==> config.mk <==
export PLATFORM = ihp-sg13g2
export DESIGN_NAME = upm_select_scan_ctrl
export DESIGN_NICKNAME = d
export VERILOG_FILES = /design/src/rtl/upm_select_scan_ctrl.sv
export SDC_FILE = /design/constraint.sdc
export NUM_CORES = 1
export LEC_CHECK = 0
export BUFFER_PORTS_ARGS = -buffer_cell sg13g2_buf_2
export CORE_ASPECT_RATIO = 0.6
export CORE_MARGIN = 17
export CORE_UTILIZATION = 30
export CTS_CLUSTER_DIAMETER = 80
export DETAILED_ROUTE_END_ITERATION = 10
export PLACE_DENSITY = 0.52
export SETUP_SLACK_MARGIN = 0.1
export SKIP_CTS_REPAIR_TIMING = 1
export SYNTH_ARGS = -nofsm -noshare
export SYNTH_HDL_FRONTEND = slang
export SYNTH_SLANG_ARGS = --single-unit
==> constraint.sdc <==
create_clock -name clk -period 3.09 [get_ports clk]
set_input_delay 0.618 -clock clk [delete_from_list [all_inputs] [get_ports clk]]
set_output_delay 0.618 -clock clk [all_outputs]
set_load 0.005 [all_outputs]
==> src/rtl/upm_select_scan_ctrl.sv <==
// Walks the one-hot decoder address across enabled monitor targets in ascending order:
// settle, request a measurement, wait for done or timeout, then move on to the next target.
module upm_select_scan_ctrl #(
    parameter int WIDTH   = 4,
    parameter int DWELL_W = 8,
    parameter int TO_W    = 10
) (
    input  logic                  clk,
    input  logic                  rst_n,
    input  logic                  start,
    input  logic                  stop,
    input  logic                  continuous,
    input  logic [2**WIDTH-1:0]   enable_mask,
    input  logic [DWELL_W-1:0]    dwell_cycles,
    input  logic                  sample_done,
    output logic [WIDTH-1:0]      address,
    output logic                  meas_req,
    output logic                  busy,
    output logic                  scan_done,
    output logic                  timeout_err
);

    // state   | meaning
    // IDLE    | address 0, waiting for start
    // SEARCH  | one cycle: pick next enabled target above cur
    // SETTLE  | address held, dwell countdown
    // MEASURE | meas_req high, waiting for sample_done or timeout
    // DONE    | scan_done pulse, wrap or return to IDLE
    typedef enum logic [2:0] {
        S_IDLE, S_SEARCH, S_SETTLE, S_MEASURE, S_DONE
    } state_t;

    localparam int NT = 2**WIDTH;
    // Down-counter loaded so MEASURE lasts 2**TO_W-1 cycles before expiring.
    localparam logic [TO_W-1:0] TO_LOAD = TO_W'(2**TO_W - 2);

    state_t              state_q;
    logic [NT-1:0]       mask_q;
    logic [DWELL_W-1:0]  dwell_q;
    logic                cont_q;
    logic [WIDTH-1:0]    cur_q;
    logic [DWELL_W-1:0]  cnt_q;
    logic [TO_W-1:0]     to_cnt_q;
    logic [WIDTH-1:0]    address_q;
    logic                meas_req_q;
    logic                busy_q;
    logic                scan_done_q;
    logic                timeout_err_q;

    logic                found_d;
    logic [WIDTH-1:0]    nxt_d;

    always_comb begin
        found_d = 1'b0;
        nxt_d   = '0;
        for (int i = NT - 1; i >= 1; i--) begin
            if (mask_q[i] && (i > int'(cur_q))) begin
                found_d = 1'b1;
                nxt_d   = WIDTH'(i);
            end
        end
    end

    always_ff @(posedge clk or negedge rst_n) begin
        if (!rst_n) begin
            state_q       <= S_IDLE;
            mask_q        <= '0;
            dwell_q       <= '0;
            cont_q        <= 1'b0;
            cur_q         <= '0;
            cnt_q         <= '0;
            to_cnt_q      <= '0;
            address_q     <= '0;
            meas_req_q    <= 1'b0;
            busy_q        <= 1'b0;
            scan_done_q   <= 1'b0;
            timeout_err_q <= 1'b0;
        end else begin
            scan_done_q <= 1'b0;
            if (stop) begin
                state_q    <= S_IDLE;
                address_q  <= '0;
                meas_req_q <= 1'b0;
                busy_q     <= 1'b0;
            end else begin
                case (state_q)
                    S_IDLE: begin
                        if (start) begin
                            mask_q        <= {enable_mask[NT-1:1], 1'b0};
                            dwell_q       <= dwell_cycles;
                            cont_q        <= continuous;
                            timeout_err_q <= 1'b0;
                            cur_q         <= '0;
                            busy_q        <= 1'b1;
                            state_q       <= S_SEARCH;
                        end
                    end
                    S_SEARCH: begin
                        if (found_d) begin
                            address_q <= nxt_d;
                            cur_q     <= nxt_d;
                            cnt_q     <= dwell_q;
                            state_q   <= S_SETTLE;
                        end else begin
                            scan_done_q <= 1'b1;
                            state_q     <= S_DONE;
                        end
                    end
                    S_SETTLE: begin
                        if (cnt_q == '0) begin
                            meas_req_q <= 1'b1;
                            to_cnt_q   <= TO_LOAD;
                            state_q    <= S_MEASURE;
                        end else begin
                            cnt_q <= cnt_q - 1'b1;
                        end
                    end
                    S_MEASURE: begin
                        // sample_done takes priority over a coincident expiry
                        if (sample_done) begin
                            meas_req_q <= 1'b0;
                            state_q    <= S_SEARCH;
                        end else if (to_cnt_q == '0) begin
                            timeout_err_q <= 1'b1;
                            meas_req_q    <= 1'b0;
                            state_q       <= S_SEARCH;
                        end else begin
                            to_cnt_q <= to_cnt_q - 1'b1;
                        end
                    end
                    S_DONE: begin
                        if (cont_q && (mask_q != '0)) begin
                            cur_q   <= '0;
                            state_q <= S_SEARCH;
                        end else begin
                            address_q <= '0;
                            busy_q    <= 1'b0;
                            state_q   <= S_IDLE;
                        end
                    end
                    default: state_q <= S_IDLE;
                endcase
            end
        end
    end

    assign address     = address_q;
    assign meas_req    = meas_req_q;
    assign busy        = busy_q;
    assign scan_done   = scan_done_q;
    assign timeout_err = timeout_err_q;

endmodule

Word level (Yosys, flattened, before mapping)

Cells that the tools add are included.

Flip-flop bits (word level): 57
Bits in latches: 0
Bits in writable memories: 0
Bits in read-only memories: 0
Logic and storage cells: 151
Memories: 0

Add/sub/neg operators: 2
Multiply operators: 0
Div/mod/pow operators: 0
Order comparisons: 15
Equality and inequality tests: 17
Shift operators: 0
Mux-type cells: 68
Bitwise logic cells: 1
Reduce and logical (&&, ||, !) cells: 36

Operators with widths:

| kind                                                                 | number |
|---|---|
| 4-bit 2-to-1 mux                                                     | 20 |
| 4-bit > comparator, first input constant                             | 8 |
| 10-bit 2-to-1 mux                                                    | 3 |
| 1-bit 2-to-1 mux                                                     | 29 |
| 10-bit case mux with 2 select lines                                  | 1 |
| 3-bit 2-to-1 mux                                                     | 6 |
| 3-bit by 4-bit > comparator with 1-bit output, first input constant  | 4 |
| 1-bit logical AND                                                    | 16 |
| 8-bit 2-to-1 mux                                                     | 2 |
| 2-bit != test, second input constant                                 | 8 |
| 8-bit case mux with 2 select lines                                   | 1 |
| 16-bit nonzero test                                                  | 1 |
| 3-bit case mux with 5 select lines                                   | 1 |
| 3-bit AND reduction                                                  | 5 |
| 5-bit AND reduction                                                  | 3 |
| 3-bit != test, second input constant                                 | 4 |
| 4-bit case mux with 3 select lines                                   | 1 |
| 3-bit nonzero test                                                   | 4 |
| 10-bit logical NOT                                                   | 1 |
| 10-bit by 1-bit subtractor with 10-bit output, second input constant | 1 |
| 2-bit by 4-bit > comparator with 1-bit output, first input constant  | 2 |
| 8-bit logical NOT                                                    | 1 |
| 4-bit case mux with 2 select lines                                   | 1 |
| 8-bit by 1-bit subtractor with 8-bit output, second input constant   | 1 |
| other kinds (10)                                                     | 15 |

Depth between registers and ports, before layout

Gate-level depths: netlist (run 1).

Depth after elaboration: 20
Mapped depth: 9
Gate-level depth less buffers: 7

Worst setup path after synthesis (run 1)

Ideal clock, no wire load.

Kind: in2reg
From: in stop
To: reg to_cnt_q[8]
Arrival time: 1.297 ns
Data required time: 2.963 ns
Setup slack: 1.666 ns
Cell stages on the path: 6
Cells stage by stage: nor3_1 -> nor2b_2 -> a21o_1 -> buf_4 -> o21ai_1 -> a22oi_1

Cells in the longest elaborated chain, start to end: 2

Ends and longest elaborated chain:

| element                       | line | source |
|---|---|---|
| start, declared               | 11   | `input logic stop,` |
| 1-bit inverter (no line)      | -    |  |
| 5-bit AND reduction (no line) | -    |  |
| end signal, assigned          | 128  | `to_cnt_q <= to_cnt_q - 1'b1;` |
| end, declared                 | 43   | `logic [TO_W-1:0] to_cnt_q;` |

No other way between the ends.
A chain may end at the register's enable or synchronous reset.

Final worst setup path (run 1)

From: reg cur_q[1]
To: reg cnt_q[2]

Cells in the longest elaborated chain, start to end: 19
Elaborated cells on any way between the ends: 47

Ends and longest elaborated chain:

| element                         | line | source |
|---|---|---|
| start, declared                 | 41   | `logic [WIDTH-1:0] cur_q;` |
| start signal, assigned          | 101  | `cur_q <= nxt_d;` |
| 4-bit > comparator              | 57   | `if (mask_q[i] && (i > int'(cur_q))) begin` |
| 1-bit logical AND               | 57   |  |
| 1-bit 2-to-1 mux (14 in a row)  | 57   |  |
| 1-bit 2-to-1 mux *              | 57   |  |
| 2-bit != test (no line) *       | -    |  |
| 4-bit AND reduction (no line) * | -    |  |
| end signal, assigned            | 102  | `cnt_q <= dwell_q;` |
| end signal, assigned            | 115  | `cnt_q <= cnt_q - 1'b1;` |
| end, declared                   | 42   | `logic [DWELL_W-1:0] cnt_q;` |

Mark *: on every way between the ends. The rest lies on a longest branch, timed or not.

==> results of run 1 <==
-- cell families after synthesis --
| family | Yosys count | synth area share [%] |
|---|---|---|
| AO/OA/AOI/OAI | 86 | 15.0 |
| buffers and inverters | 32 | 4.33 |
| flip-flops | 57 | 50.5 |
| multiplexers | 25 | 8.20 |
| AND/OR/NAND/NOR | 131 | 22.0 |
-- worst max-delay path: stages, from the launching register on --
cell and delay [ns]:
dfrbpq_1 0.23, buf_1 0.20, nand2_1 0.11, a22oi_1 0.17, a21oi_1 0.17, or4_2 0.33, nand2b_2 0.06, buf_1 0.14
and2_1 0.14, o21ai_1 0.07
-- worst max-delay path by stage --
stage	start	endpoint
after floorplan	stop	to_cnt_q[8]
after global placement	stop	mask_q[4]
after detailed placement	stop	mask_q[1]
after CTS	cur_q[1]	cnt_q[1]
after global routing	cur_q[3]	cnt_q[6]
final	cur_q[1]	cnt_q[2]
-- state kept, by name, indices dropped and copies added (netlist names) --
signal       flops
cnt_q            8
cont_q           1
scan_done        1
dwell_q          8
address          4
cur_q            4
busy             1
to_cnt_q        10
state_q          3
mask_q          15
meas_req         1
timeout_err      1
-- through the flow --
stage               worst slack [ns]  area (sq um)  instances  hold slack, ns
finish                          1.33          6670        400           0.287
global route                    1.18          6670        400           0.315
CTS                             1.36          6670        400           0.290
detailed placement              1.21          5880        376           0.281
global placement                1.24          5880        376           0.283
floorplan                       1.67          5530        331           0.265
-- placed cells by master (no fill, tap or decap), drive strengths merged --
master,netlist,final
buf,12,74
dfrbpq,57,57
o21ai,46,46
nor2,28,28
inv,20,27
mux2,25,25
a21oi,21,21
nand2,19,19
nand3,14,14
nand2b,14,14
a22oi,13,13
nor2b,12,12
or2,9,9
nor3,8,8
nor4,7,7
and3,5,5
nand3b,4,4
nand4,4,4
a21o,3,3
and2,3,3
a221oi,3,3
or3,2,2
or4,2,2
-- power by group --
group / internal [W] / switching, W
combinational: 0.000242 / 0.000283
clock: 0.000779 / 0.000285
sequential: 0.00130 / 0.000142
total: 0.00232 / 0.000710
-- final cells by class --
type	count	area, sq um
Multi-Input combinational cell	242	2500
Inverter	20	109
Fill cell	1128	11200
Clock buffer	17	749
Clock inverter	7	38.1
Timing Repair Buffer	57	481
Sequential cell	57	2790
-- metal layers --
metal	GRT usage (%)	up-vias	wire, um	share of wire (%)
Metal1	-	1352	-	-
Metal2	10.8	1154	4960	46
Metal3	10.3	13	5820	54
Metal4	0	0	36	0.33
Metal5	0	-	0	0
==> summary.log, run 1 <==
qor: run_status.status complete, but fails checks
qor: run_status.violations max-fanout violations
qor: placed_design.place.gp.congestion 0.477
qor: critical_path.setup.reg_to_reg.worst_slack 1.33 ns
qor: synth.share_of_synthesized_area_occupied_by_flip_flops_and_latches 50.5%
qor: synth.synth_top_area_share 50.5%
qor: floorplan.rows 27
qor: floorplan.dieHeight 139 um
qor: synth.synth.cell_area 5530 sq um
qor: floorplan.die_area 29,100 sq um
qor: critical_path.regToRegStartpoint cur_q[1]
qor: hold_path.worstHoldPathCells 2
qor: placed_design.dp.final_hpwl 8430 um
qor: grt.antenna_found_initial 0
qor: hold_path.timing.hold.worst_endpoint busy
qor: detailed_routing.route.vias.total 2,519
qor: finish.postLayoutCoreUtil 37.4%
qor: critical_path.worst_reg2reg_path_depth 9
qor: placed_design.placement.io_buffers 36
qor: pwr.p_leak 740 nW
qor: timing.max_slew_margin 88.1%
qor: clock_tree.ctsRootBufferMaster buf_8
qor: grt.via_count_of_the_first_global_routing_pass 2,870
qor: synth.synth_cells 331
qor: floorplan.coreArea 17,800 sq um
qor: synth.syn-mean-instance-area 16.7 sq um
qor: synth.synth.yosys.warnings 1
qor: grt.first_pass_grt_wire_length 17,600 um
qor: pwr.power_density_relative_to_cell_area 455 nW/um^2
qor: job.timing.max_cap.violations 0
qor: synth.synth_area_leaders dfrbpq_1 (50%), mux2_1 (8.2%), o21ai_1 (7.5%)
qor: synth.synthTopCellsByCount dfrbpq_1 (57), o21ai_1 (46), nor2_1 (28)
qor: detailed_routing.drcViolationCount 0
qor: timing.post-route-period-util 57.0%
qor: detailed_routing.antenna_violating_nets_post_route 0
qor: detailed_routing.detail_route.first_pass.iterations 4
qor: timing.timing.fmax 568 MHz
qor: floorplan.floorplan.tapcells 0
qor: synth.yosys_most_used_dff dfrbpq_1
qor: synth.synth-seq-cells 57
qor: finish.drive_gt1_share 15.5%
qor: critical_path.crit_path_end_kind register
qor: finish.n_antenna_cell 0
qor: timing.worst-slew-pin-transition 0.299 ns
qor: synth.synth.most_common_cell dfrbpq_1
qor: clock_tree.clkSlewWorstSetupHoldPaths 0.03 ns
qor: critical_path.critPathKind reg -> reg
qor: floorplan.chipWidth 209 um
qor: hold_path.hold_path_class reg -> reg
qor: timing.number_of_max_fanout_violations_in_the_final_report 1
qor: grt.globalRoute.totalOverflow 0
qor: timing.unrepaired_setup_endpoints_after_global_routing false
qor: timing.final.min_clock_period 1.76 ns
qor: pwr.vdd.ir_drop.worst 0.00398 V
qor: clock_tree.tritoncts done
qor: timing.finalSetupTns 0 ns
qor: clock_tree.worstSkewPairLatency 0.29 ns
qor: critical_path.path_max_fanout 8
qor: pwr.totalPowerFinal 0.00303 W
qor: clock_tree.numClockSinks 57
qor: floorplan.start_util 31.0%
qor: detailed_routing.final_wirelength 10,800 um
qor: critical_path.critical_path_arrival 1.93 ns
qor: clock_tree.htree_levels 4
qor: synth.synth_nets 361
qor: timing.setup_viol 0
qor: finish.fin_nets 425
qor: synth.synthDominantAreaCellType dfrbpq_1
qor: critical_path.critPathLaunchType register
qor: grt.gr-usage-all-layers 5.29%
qor: critical_path.crit_required 3.26 ns
qor: clock_tree.cts-buffers-inserted 17
qor: detailed_routing.avgRoutedWirePerCell 27.0 um
qor: synth.ys_types 32
qor: finish.layout_area_growth_over_synthesis 20.6%
qor: clock_tree.clock_path_buffers 2
qor: critical_path.regToRegEndpoint cnt_q[2]
qor: timing.finClkSkew 0.00276 ns
qor: detailed_routing.routed_via_density 6.30
qor: hold_path.min-delay-start busy
qor: detailed_routing.dr_iter_0_viols 124
qor: timing.hold_viol_final 0
qor: floorplan.floorplan.io_pins 38
qor: grt.grt_max_degree 17
qor: timing.maxSlewViolCount 0
Note: power is estimated with default switching activity, not from simulation.
==> inputs of run 2 (changes only) <==
- PLACE_DENSITY: 0.52 -> 0.54
- clock period: 3.09 -> 1.6 ns (I/O delays scaled with it)
==> summary.log, run 2 (synthesized netlist as in run 1, its figures left out) <==
qor: finish.fin_nets 461 [+8.5%]
qor: timing.post-route-period-util 88.5% [+32 points]
qor: finish.post_layout_nonfiller_instances 436 [+9.0%]
qor: timing.hold_viol_final 0 [unchanged]
qor: finish.drive_gt1_share 18.3% [+2.8 points]
qor: detailed_routing.detail_route.first_pass.iterations 4 [unchanged]
qor: floorplan.chipWidth 209 um [unchanged]
qor: grt.antenna_found_initial 0 [unchanged]
qor: critical_path.cp_cell_sequence buf_1 > nand2_1 > a22oi_1 > a21oi_2 > or4_2 > buf_1 > nand2b_1 > nand2_1 > o21ai_1
qor: clock_tree.clock_path_buffers 2 [unchanged]
qor: detailed_routing.dr_iter_0_viols 178 [+44%]
qor: finish.final_cell_mix dfrbpq_1 (53), buf_1 (48), o21ai_1 (46)
qor: critical_path.setup.reg_to_reg.worst_slack 0.18 ns [-1.15 ns]
qor: critical_path.slowest_stage dfrbpq_2
qor: timing.finalSetupTns 0 ns [unchanged]
qor: grt.gr-usage-all-layers 5.26% [-0.027 points]
qor: finish.layout_top_registers mask_q (15), to_cnt_q (10)
qor: critical_path.critical_path_cell_count 9 [unchanged]
qor: critical_path.worst_reg2reg_path_depth 9 [unchanged]
qor: pwr.p_leak 720 nW [-2.7%]
qor: floorplan.die_area 29,100 sq um [unchanged]
qor: placed_design.placedCellCount 394 [+4.8%]
qor: placed_design.place.gp.congestion 0.471 [-1.3%]
qor: pwr.power_density_relative_to_cell_area 850 nW/um^2 [+87%]
qor: detailed_routing.route.vias.total 2,645 [+5.0%]
qor: critical_path.buffer_and_inverter_count_on_the_worst_path 2 [unchanged]
qor: finish.layout_commonest_cell dfrbpq_1
qor: grt.via_count_of_the_first_global_routing_pass 2,841 [-1.0%]
qor: clock_tree.ctsRootBufferMaster buf_8
qor: placed_design.dp.final_hpwl 8350 um [-0.92%]
qor: timing.worst-slew-pin-transition 0.239 ns [-0.0596 ns]
qor: timing.maxSlewViolCount 0 [unchanged]
qor: finish.largest_register_ffs 15 [unchanged]
qor: clock_tree.htree_levels 4 [unchanged]
qor: detailed_routing.drcViolationCount 0 [unchanged]
qor: detailed_routing.final_wirelength 10,900 um [+0.87%]
qor: floorplan.coreArea 17,800 sq um [unchanged]
qor: detailed_routing.antenna_violating_nets_post_route 0 [unchanged]
qor: detailed_routing.avgRoutedWirePerCell 25.0 um [-7.5%]
qor: timing.unrepaired_setup_endpoints_after_global_routing false
qor: floorplan.dieHeight 139 um [unchanged]
qor: floorplan.start_util 31.0% [unchanged]
qor: timing.final.min_clock_period 1.42 ns [-0.344 ns]
qor: timing.max_slew_margin 90.5% [+2.4 points]
qor: clock_tree.clkSlewWorstSetupHoldPaths 0.03 ns [about the same]
qor: hold_path.worstHoldPathCells 2 [unchanged]
qor: timing.timing.fmax 706 MHz [+24%]
qor: critical_path.max_stage_delay 0.24 ns [-0.09 ns]
qor: grt.globalRoute.totalOverflow 0 [unchanged]
qor: grt.grt_max_degree 17 [unchanged]
qor: floorplan.floorplan.tapcells 0 [unchanged]
qor: clock_tree.tritoncts done
qor: finish.largest-register mask_q
qor: critical_path.critical_path_arrival 1.58 ns [-0.35 ns]
qor: critical_path.path_max_fanout 8 [unchanged]
qor: run_status.violations max-fanout violations
qor: grt.first_pass_grt_wire_length 17,400 um [-0.94%]
qor: pwr.vdd.ir_drop.worst 0.00890 V [+120%]
qor: timing.setup_viol 0 [unchanged]
qor: critical_path.critPathLaunchType register
qor: critical_path.critPathKind reg -> reg
qor: job.timing.max_cap.violations 0 [unchanged]
qor: critical_path.crit_required 1.76 ns [-1.50 ns]
qor: critical_path.critical_path.top_delay_family simple AND/OR/NAND/NOR gates
qor: finish.layout_area_growth_over_synthesis 26.6%
qor: clock_tree.numClockSinks 57 [unchanged]
qor: timing.finClkSkew 0.00612 ns [+0.00336 ns]
qor: critical_path.crit_path_end_kind register
qor: clock_tree.cts-buffers-inserted 17 [unchanged]
qor: floorplan.floorplan.io_pins 38 [unchanged]
qor: timing.number_of_max_fanout_violations_in_the_final_report 1 [unchanged]
qor: floorplan.rows 27 [unchanged]
qor: hold_path.hold_path_class in -> reg
qor: finish.n_antenna_cell 0 [unchanged]
qor: run_status.status complete, but fails checks
qor: placed_design.placement.io_buffers 36 [unchanged]
qor: clock_tree.worstSkewPairLatency 0.29 ns [about the same]
qor: detailed_routing.routed_via_density 6.07 [-3.7%]
[run 2: changes by cell type in the layout (fill, tap and decap cells not counted), sizes merged]
cell  before  now
buf       74  110
[run 2: final timing paths]
check / start / endpoint
hold reg to reg: busy / busy
setup / recovery: cur_q[1] / address[3]
min in group asynchronous: rst_n / to_cnt_q[6]
setup reg to reg: cur_q[1] / address[3]
hold / removal: enable_mask[11] / mask_q[11]
max in group asynchronous: rst_n / mask_q[1]
[run 2: through the flow]
stage / util (%) / setup slack [ns] / total power (W) / area [sq um] / hold WS, ns
floorplan: - / 0.360 / 0.00349 / 5530 / 0.265
detailed placement: 33.8 / 0.0973 / 0.00381 / 6030 / 0.286
global route: 39.3 / 0.0768 / 0.00623 / 7000 / 0.188
CTS: 38.3 / 0.0715 / 0.00589 / 6820 / 0.197
finish: 39.3 / 0.183 / 0.00595 / 7000 / 0.218
global placement: 33.8 / 0.0761 / 0.00379 / 6030 / 0.282
[run 2: cell type report]
| class | instances | area [sq um] |
|---|---|---|
| clock buffers | 17 | 749 |
| clock inverters | 7 | 38.1 |
| fillers | 1121 | 10800 |
| inverters | 20 | 109 |
| multi-input cells | 242 | 2530 |
| flip-flops and latches | 57 | 2800 |
| repair buffers | 93 | 773 |
[run 2: worst register-to-register path: stages, from the launching register on]
cell	delay, ns
dfrbpq_2	0.24
buf_1	0.10
nand2_1	0.07
a22oi_1	0.15
a21oi_2	0.13
or4_2	0.24
buf_1	0.09
nand2b_1	0.06
nand2_1	0.09
o21ai_1	0.11
[run 2: per-layer routing]
layer	vias up	wire length, um	GRT usage, %
Metal5	-	0	0
Metal4	0	73	0
Metal3	19	5960	10.4
Metal2	1199	4870	10.6
Metal1	1427	-	-
[run 2: power breakdown]
part	total (W)	switching [W]	internal [W]
clock	0.00206	0.000556	0.00151
combinational	0.00109	0.000559	0.000531
sequential	0.00280	0.000280	0.00252
